--- src/rtl/operand_sequencer.sv ---
// Register-file operand sequencer that fetches two operands, drives an external ALU and writes back. Optional OPSEQ_ZERO_REG_EN hardwires R0 to zero.
// Latency: handshake at T, alu_en at T+2, done at T+3, ready again at T+4; instr_ready drops while busy or while ld_en is asserted.
module operand_sequencer (
   input  logic        clk,
   input  logic        reset_n,
   input  logic        instr_valid,
   output logic        instr_ready,
   input  logic [15:0] instr,
   input  logic        ld_en,
   input  logic [3:0]  ld_addr,
   input  logic [31:0] ld_data,
   input  logic [3:0]  dbg_addr,
   output logic [31:0] dbg_data,
   output logic        alu_en,
   output logic [2:0]  alu_ctrl,
   output logic [31:0] alu_a,
   output logic [31:0] alu_b,
   input  logic [31:0] alu_result,
   input  logic        alu_v,
   input  logic        alu_c,
   input  logic        alu_n,
   input  logic        alu_z,
   output logic [3:0]  flags,
   output logic        done,
   output logic        busy
);

   typedef enum logic [1:0] {S_IDLE, S_READ, S_EXEC, S_WB} state_t;

   state_t      state;
   logic [31:0] rf [16];
   logic [2:0]  ir_op;
   logic [3:0]  ir_rd;
   logic [3:0]  ir_rs1;
   logic [3:0]  ir_rs2;
   logic [31:0] rs1_val;
   logic [31:0] rs2_val;
   logic        op_live;
   logic        ld_we;
   logic        wb_we;
   logic        unused_instr_bit;

   assign unused_instr_bit = instr[0];

   // NOP and the undefined opcode walk the FSM without touching the ALU, RF or flags
   assign op_live = (ir_op != 3'b000) && (ir_op != 3'b111);

`ifdef OPSEQ_ZERO_REG_EN
   assign dbg_data = (dbg_addr == 4'd0) ? 32'd0 : rf[dbg_addr];
   assign rs1_val  = (ir_rs1 == 4'd0)   ? 32'd0 : rf[ir_rs1];
   assign rs2_val  = (ir_rs2 == 4'd0)   ? 32'd0 : rf[ir_rs2];
   assign ld_we    = (state == S_IDLE) && ld_en && (ld_addr != 4'd0);
   assign wb_we    = (state == S_WB) && op_live && (ir_rd != 4'd0);
`else
   assign dbg_data = rf[dbg_addr];
   assign rs1_val  = rf[ir_rs1];
   assign rs2_val  = rf[ir_rs2];
   assign ld_we    = (state == S_IDLE) && ld_en;
   assign wb_we    = (state == S_WB) && op_live;
`endif

   assign instr_ready = reset_n && (state == S_IDLE) && !ld_en;
   assign busy        = (state != S_IDLE);

   always_ff @(posedge clk or negedge reset_n) begin
      if (!reset_n) begin
         state    <= S_IDLE;
         ir_op    <= 3'd0;
         ir_rd    <= 4'd0;
         ir_rs1   <= 4'd0;
         ir_rs2   <= 4'd0;
         alu_a    <= 32'd0;
         alu_b    <= 32'd0;
         alu_ctrl <= 3'd0;
         alu_en   <= 1'b0;
         done     <= 1'b0;
         flags    <= 4'd0;
         for (int i = 0; i < 16; i++) rf[i] <= 32'd0;
      end else begin
         case (state)
            S_IDLE: begin
               if (ld_we) rf[ld_addr] <= ld_data;
               if (instr_valid && instr_ready) begin
                  ir_op  <= instr[15:13];
                  ir_rd  <= instr[12:9];
                  ir_rs1 <= instr[8:5];
                  ir_rs2 <= instr[4:1];
                  state  <= S_READ;
               end
            end
            S_READ: begin
               alu_a    <= rs1_val;
               alu_b    <= rs2_val;
               alu_ctrl <= ir_op;
               alu_en   <= op_live;
               state    <= S_EXEC;
            end
            S_EXEC: begin
               alu_en <= 1'b0;
               done   <= 1'b1;
               state  <= S_WB;
            end
            S_WB: begin
               // operands were latched in READ, so rd aliasing rs1/rs2 is harmless here
               if (wb_we) rf[ir_rd] <= alu_result;
               if (op_live) flags <= {alu_n, alu_z, alu_c, alu_v};
               done  <= 1'b0;
               state <= S_IDLE;
            end
            default: state <= S_IDLE;
         endcase
      end
   end

endmodule

--- config.mk ---
export PLATFORM = ihp-sg13g2
export DESIGN_NAME = operand_sequencer
export DESIGN_NICKNAME = d
export VERILOG_FILES = /design/src/rtl/operand_sequencer.sv
export SDC_FILE = /design/constraint.sdc
export NUM_CORES = 1
export LEC_CHECK = 0
export BUFFER_PORTS_ARGS = -buffer_cell sg13g2_buf_2
export CAP_MARGIN = 20
export CELL_PAD_IN_SITES_DETAIL_PLACEMENT = 1
export CELL_PAD_IN_SITES_GLOBAL_PLACEMENT = 1
export CORE_ASPECT_RATIO = 0.7
export CORE_MARGIN = 20
export CORE_UTILIZATION = 35
export DETAILED_ROUTE_END_ITERATION = 8
export PLACE_DENSITY = 0.63
export RECOVER_POWER = 50
export SYNTH_ARGS = -nofsm -noshare
export SYNTH_HDL_FRONTEND = slang
export SYNTH_SLANG_ARGS = --single-unit
export TNS_END_PERCENT = 50
--- constraint.sdc ---
create_clock -name clk -period 2.3 [get_ports clk]
set_clock_uncertainty 0.1 [all_clocks]
set_input_delay 0.115 -clock clk [delete_from_list [all_inputs] [get_ports clk]]
set_output_delay 0.115 -clock clk [all_outputs]
set_load 0.01 [all_outputs]
==> impl_metrics.yaml, run 1 <==
final_layout:
  fin_nets: 5454
  final_util: 0.387
  layoutNonFillerInstCount: 5364
  layout_common_cells: "o21ai_1, buf_1, nand2_1, dfrbpq_1, mux2_1"
  drive_gt1_frac: 0.0828
  fillers: 15100
  synthToLayoutAreaGrowth_pct: 9.39
  final_common_cell: "o21ai_1"
setup_path:
  critPathLaunchType: "flop"
  cp_slowest_stage_delay_ns: 0.41
  critical_path_peak_fanout: 8
  cp_common_cell: "nand2_1"
  crit_slowest_cell: "dlygate4sd3_1"
  path_cells: "nand2_1 -> nor2_1 -> buf_2 -> buf_4 -> buf_1 -> nand2_1 -> o21ai_1 -> dlygate4sd3_1 -> mux2_1"
  arrival_ns: 2.34
  crit_type: "flop to flop"
  timing.rr.start: "ir_rd[3]"
  cp.required_ns: 2.45
  r2r_slack_ns: 0.11
  crit_start: "ir_rd[3]"
  critical_path_buf_inv_count: 4
  critPathTopFamily: "buffers and inverters"
  worstSetupEndpointType: "flop"
clock_network:
  clk_latency_ns: 0.36
  clock_sinks: 602
  ctsLongestPathBuffers: 3
  cts_tree: "done"
  cts-root-buf: "buf_16"
  cts_max_level: 4
  clk_pin_slew_worst_paths_ns: 0.03
  cts_buffers: 93
synthesis:
  ys_seq_area_frac: 0.381
  yosys_warnings: 1
  synth_nets: 4930
  synth_area_leader_cell: "dfrbpq_1"
  netlist_area_mm2: 0.0775
  synth_cells: 4834
  synth_area_leaders: "dfrbpq_1, mux2_1, o21ai_1, mux4_1, nand2_1"
  ys_types: 27
  syn_area_per_cell_um2: 16.0
  synth_top_area_share: 0.381
  ys_ff_latch: 602
run:
  drv_cap: 0
place:
  dp_cells: 5183
  finalWeightedCongestion: 0.527
  io_buffers: 201
  dpl.hpwl_mm: 205
  dp_slack_ns: -0.164
global_route:
  track_usage: 0.125
  grt_pass1_vias: 40300
  grt_pass1_wl_mm: 363
  grt_max_degree: 17
  antenna_found_initial: 0
  grt_overflow: 0
floorplanning:
  num_rows: 103
  ios: 203
  fp.dieH_um: 434
  die_w_um: 602
  die-area_mm2: 0.261
  taps: 0
  coreArea_mm2: 0.219
  start_util: 0.354
drt:
  wire_per_inst_um: 48.8
  dr_wl_metal3_mm: 133
  metal2Wirelength_mm: 118
  drc: 0
  dr.first_iter.drc_count: 2511
  via_count: 39200
  dr.pass1.iters: 5
  wl_metal4_mm: 10.7
  detail-route-antenna-nets: 0
  via_per_inst: 7.31
  drt-total-wl_mm: 262
power:
  ir_worst_vdd_mv: 12.1
  p_sw_mw: 13.5
  swShare: 0.321
  powerDensity_mw_per_mm2: 495
  p_total_mw: 41.9
  internal_power_mw: 28.4
  power_frac_seq: 0.422
  p_clk_frac: 0.233
  power_frac_comb: 0.346
  power.leakage_nw: 8430
timing:
  hold_ws_ns: 0.118
  setup_violations: 0
  min_period_ns: 2.19
  finalCritPeriodShare: 0.952
  max_freq_ghz: 0.457
  rsz0062_at_grt: "no"
  worst_pin_slew_ns: 1.00
  drv_slew: 0
  drv_fanout: 2
  relSlewSlack: 0.600
  hold_viol_final: 0
  layout_setup_ws_ns: 0.111
min_path:
  hp-start: "ld_data[2]"
  hold_path.class: "primary input to flop"
status:
  status: "finished with violations"
  violations: "fanout limit"
layer usage:
metal	part of all wire	GRT usage	vias to the layer above
Metal1	-	-	18500
Metal5	0.0029	0.000605	-
Metal3	0.51	0.232	1302
Metal2	0.45	0.265	19400
Metal4	0.041	0.00503	46
kinds of logic (layout without fill, tap and decap cells):
kind of cell,Yosys count,count (layout),share of synthesized area
multiplexers,694,694,0.204
flip-flops,602,602,0.381
AND/OR/NAND/NOR,1658,1658,0.178
other,0,3,0
AO/OA/AOI/OAI,1108,1108,0.134
buffers and inverters,772,1299,0.103
synth_stat cells:
| cell type | instances |
|---|---|
| nor3_1 | 12 |
| a22oi_1 | 192 |
| buf_2 | 174 |
| a21o_2 | 1 |
| mux2_1 | 534 |
| nand2_1 | 750 |
| nor2b_2 | 4 |
| inv_1 | 4 |
| buf_16 | 33 |
| nand2b_1 | 517 |
| dfrbpq_1 | 602 |
| mux4_1 | 160 |
| nand2_2 | 1 |
| and3_1 | 1 |
| nor4_1 | 3 |
| o21ai_1 | 913 |
| nand4_1 | 66 |
| buf_4 | 36 |
| buf_8 | 34 |
| nor2b_1 | 5 |
| and2_1 | 7 |
| nor3_2 | 1 |
| or2_1 | 2 |
| buf_1 | 491 |
| nor2_1 | 27 |
| nand3_1 | 262 |
| a21oi_1 | 2 |
cell type report:
class	count	area, um^2	area share
multi-input combinational	3460	40000	0.472
sequential	602	29500	0.348
timing repair buffer	1197	10800	0.127
clock buffer	98	4450	0.0525
inverter	4	21.8	0.000257
antenna	3	16.3	0.000193
worst min-delay path, stage by stage:
cell and delay, ns:
buf_2 0.07, nand2_1 0.12, o21ai_1 0.11, mux2_1 0.12
registers in the layout, indices dropped and copies added, names as in the netlist:
signal / cells
rf: 512
alu_a: 32
alu_b: 32
flags: 4
ir_rd: 4
ir_rs1: 4
ir_rs2: 4
alu_ctrl: 3
ir_op: 3
state: 2
alu_en: 1
done: 1
power groups by stage:
stage / combinational (mW) / sequential, mW / clock [mW]
after floorplan: 9.44 / 17.1 / 0
after global placement: 13.8 / 17.7 / 0
final: 14.5 / 17.7 / 9.75
after global routing: 15.7 / 17.8 / 10.1
after detailed placement: 14.2 / 17.8 / 0
after CTS: 14.4 / 17.7 / 9.72
worst paths after layout:
check | end | depth (start not counted)
setup reg to reg | rf[16] | 9
hold reg to reg | done | 2
hold / removal | rf[386] | 4
setup / recovery | rf[16] | 9
min in group asynchronous | flags[0] | 2
max in group asynchronous | rf[10] | 7
repair_timing:
item | in CTS | in global routing
setup endpoints to repair | 28 | 52
pin swaps | 0 | 3
cloned | 0 | 0
hold buffers | 76 | 0
setup buffers | 0 | 4
endpoints found under the hold margin | 154 | 0
resized for setup | 1 | 6
per-stage QoR:
step | TNS [ns] | instance area, um^2
floorplan | 0 | 77500
global placement | -0.0831 | 79100
detailed placement | -3.08 | 79100
CTS | 0 | 84800
global route | 0 | 84700
finish | 0 | 84700
Note: power is estimated with default switching activity, not from simulation.
==> run 2, diff against run 1 <==
--- a/config.mk
+++ b/config.mk
@@ -15,6 +15,7 @@
 export DETAILED_ROUTE_END_ITERATION = 8
 export PLACE_DENSITY = 0.63
 export RECOVER_POWER = 50
+export REMOVE_ABC_BUFFERS = 1
 export SYNTH_ARGS = -nofsm -noshare
 export SYNTH_HDL_FRONTEND = slang
 export SYNTH_SLANG_ARGS = --single-unit
==> run 2 against run 1 <==
Fmax decreased by 4.8%. Utilization fell by 0.14 points. Register-to-register slack got worse by 0.03 ns. Hold slack got worse by 0.019 ns. Sequential power hardly changed. Global-route usage fell by 0.074 points. Clock-buffer cell count is the same. First-iteration DRC count rose by 18%. The flow still finishes with violations (fanout limit). Die area unchanged. Combinational power about the same. Highest routed layer unchanged.
==> impl_metrics.yaml, run 2 (synthesis results as in run 1) <==
floorplanning:
  die-area_mm2: 0.261
  fp.dieH_um: 434
  ios: 203
  num_rows: 103
  coreArea_mm2: 0.219
  die_w_um: 602
  start_util: 0.354
  taps: 0
setup_path:
  critical_path_peak_fanout: 8
  arrival_ns: 2.37
  critPathLaunchType: "primary input"
  worstSetupEndpointType: "async pin"
  crit_type: "primary input to async pin"
  cp.required_ns: 2.37
  reg2regPathDepth: 9
power:
  p_total_mw: 41.6
  power_frac_comb: 0.342
  p_clk_frac: 0.235
  internal_power_mw: 28.3
  swShare: 0.320
  power.leakage_nw: 8430
  p_sw_mw: 13.3
  ir_worst_vdd_mv: 14.9
  power_frac_seq: 0.423
  powerDensity_mw_per_mm2: 493
clock_network:
  cts_max_level: 4
  cts-root-buf: "buf_16"
  cts_setup_buffers: 0
  clock_sinks: 602
  clk_pin_slew_worst_paths_ns: 0.03
  clk_latency_ns: 0.37
  cts_buffers: 93
  ctsLongestPathBuffers: 3
  cts_tree: "done"
run:
  drv_cap: 0
timing:
  worst_pin_slew_ns: 0.632
  drv_fanout: 1
  max_freq_ghz: 0.435
  hold_ws_ns: 0.0986
  rsz0062_at_grt: "no"
  setup_violations: 0
  relSlewSlack: 0.748
  hold_viol_final: 0
  drv_slew: 0
  finalCritPeriodShare: 1.00
  min_period_ns: 2.30
final_layout:
  drive_gt1_frac: 0.0820
  fillers: 15100
  reg.largest.list: "rf (512), alu_a (32), alu_b (32)"
  fin_nets: 5458
  layoutNonFillerInstCount: 5365
  synthToLayoutAreaGrowth_pct: 9.00
  top_register: "rf"
  antenna_cells: 0
  final_common_cell: "o21ai_1"
  final_util: 0.386
  largest_register_ffs: 512
  layout_common_cells: "o21ai_1, buf_1, nand2_1, dfrbpq_1, mux2_1"
drt:
  dr_wl_metal3_mm: 126
  top_layer: "Metal5"
  dr.first_iter.drc_count: 2975
  metal2Wirelength_mm: 120
  dr.pass1.iters: 7
  wire_per_inst_um: 48.5
  drc: 0
  detail-route-antenna-nets: 0
  via_count: 39800
  drt-total-wl_mm: 260
  via_per_inst: 7.42
  wl_metal4_mm: 13.6
place:
  dp_cells: 5190
  dpl.hpwl_mm: 203
  finalWeightedCongestion: 0.505
  io_buffers: 201
global_route:
  grt_pass1_vias: 39800
  antenna_found_initial: 1
  grt_pass1_wl_mm: 363
  grt_max_degree: 17
  track_usage: 0.124
  grt_overflow: 0
min_path:
  hold_path.class: "primary input to flop"
  hold_depth: 4
status:
  status: "finished with violations"
  violations: "fanout limit"
-- run 2: cell types whose count changed in the layout (fill, tap and decap cells not counted), sizes merged --
cell / change
dlygate4sd3: +1
antennanp: -3
buf: +3
-- run 2: timing repair --
| item | in CTS | in global routing |
|---|---|---|
| gates resized for setup | 0 | 3 |
| hold buffers | 76 | 1 |
| hold endpoints to repair | 141 | 1 |
| setup endpoints to repair | 0 | 2 |
-- run 2: area by class of cell --
class,count,area [um^2],share of cell area
timing repair buffer,1201,10500,0.124
clock buffer,98,4450,0.0527
multi-input combinational,3460,40000,0.474
inverter,4,21.8,0.000258
sequential,602,29500,0.349
-- run 2: routing by layer --
metal,track usage,vias to the layer above
Metal3,0.218,1645
Metal4,0.00611,36
Metal1,-,18400
Metal5,0.00102,-
Metal2,0.278,19700
-- run 2: metrics by stage --
stage | TNS (ns) | area (um^2) | setup slack (ns)
2_1_floorplan | -750.81 | 69500 | -3.49
3_3_place_gp | 0 | 78900 | 0.293
3_5_place_dp | 0 | 78900 | 0.228
4_1_cts | 0 | 84600 | 0.0567
5_1_grt | 0 | 84400 | 0.0104
6_report | 0 | 84400 | 0.000930
-- run 2: path summary, 6_finish.rpt --
check                      endpoint  slack, ns         from
setup / recovery            rf[134]     0.0009      reset_n
hold / removal              rf[214]        0.1  ld_data[22]
setup reg to reg             rf[53]       0.08     state[0]
hold reg to reg            alu_b[8]       0.20     alu_b[8]
max in group clk             rf[53]       0.08     state[0]
min in group asynchronous   rf[350]       0.88      reset_n
-- run 2: power by group through the flow --
stage	clock, mW	combinational, mW	sequential, mW
finish	9.75	14.2	17.6
global route	10.1	15.4	17.7
CTS	9.71	14.1	17.6
detailed placement	0	13.9	17.7
global placement	0	13.5	17.7
floorplan	0	8.11	17.7
-- run 2: worst max-delay path: stages --
cell and delay, ns:
dlygate4sd3_1 0.45, buf_1 0.13, buf_1 0.34, buf_1 0.45, buf_1 0.27, buf_1 0.30
buf_1 0.28
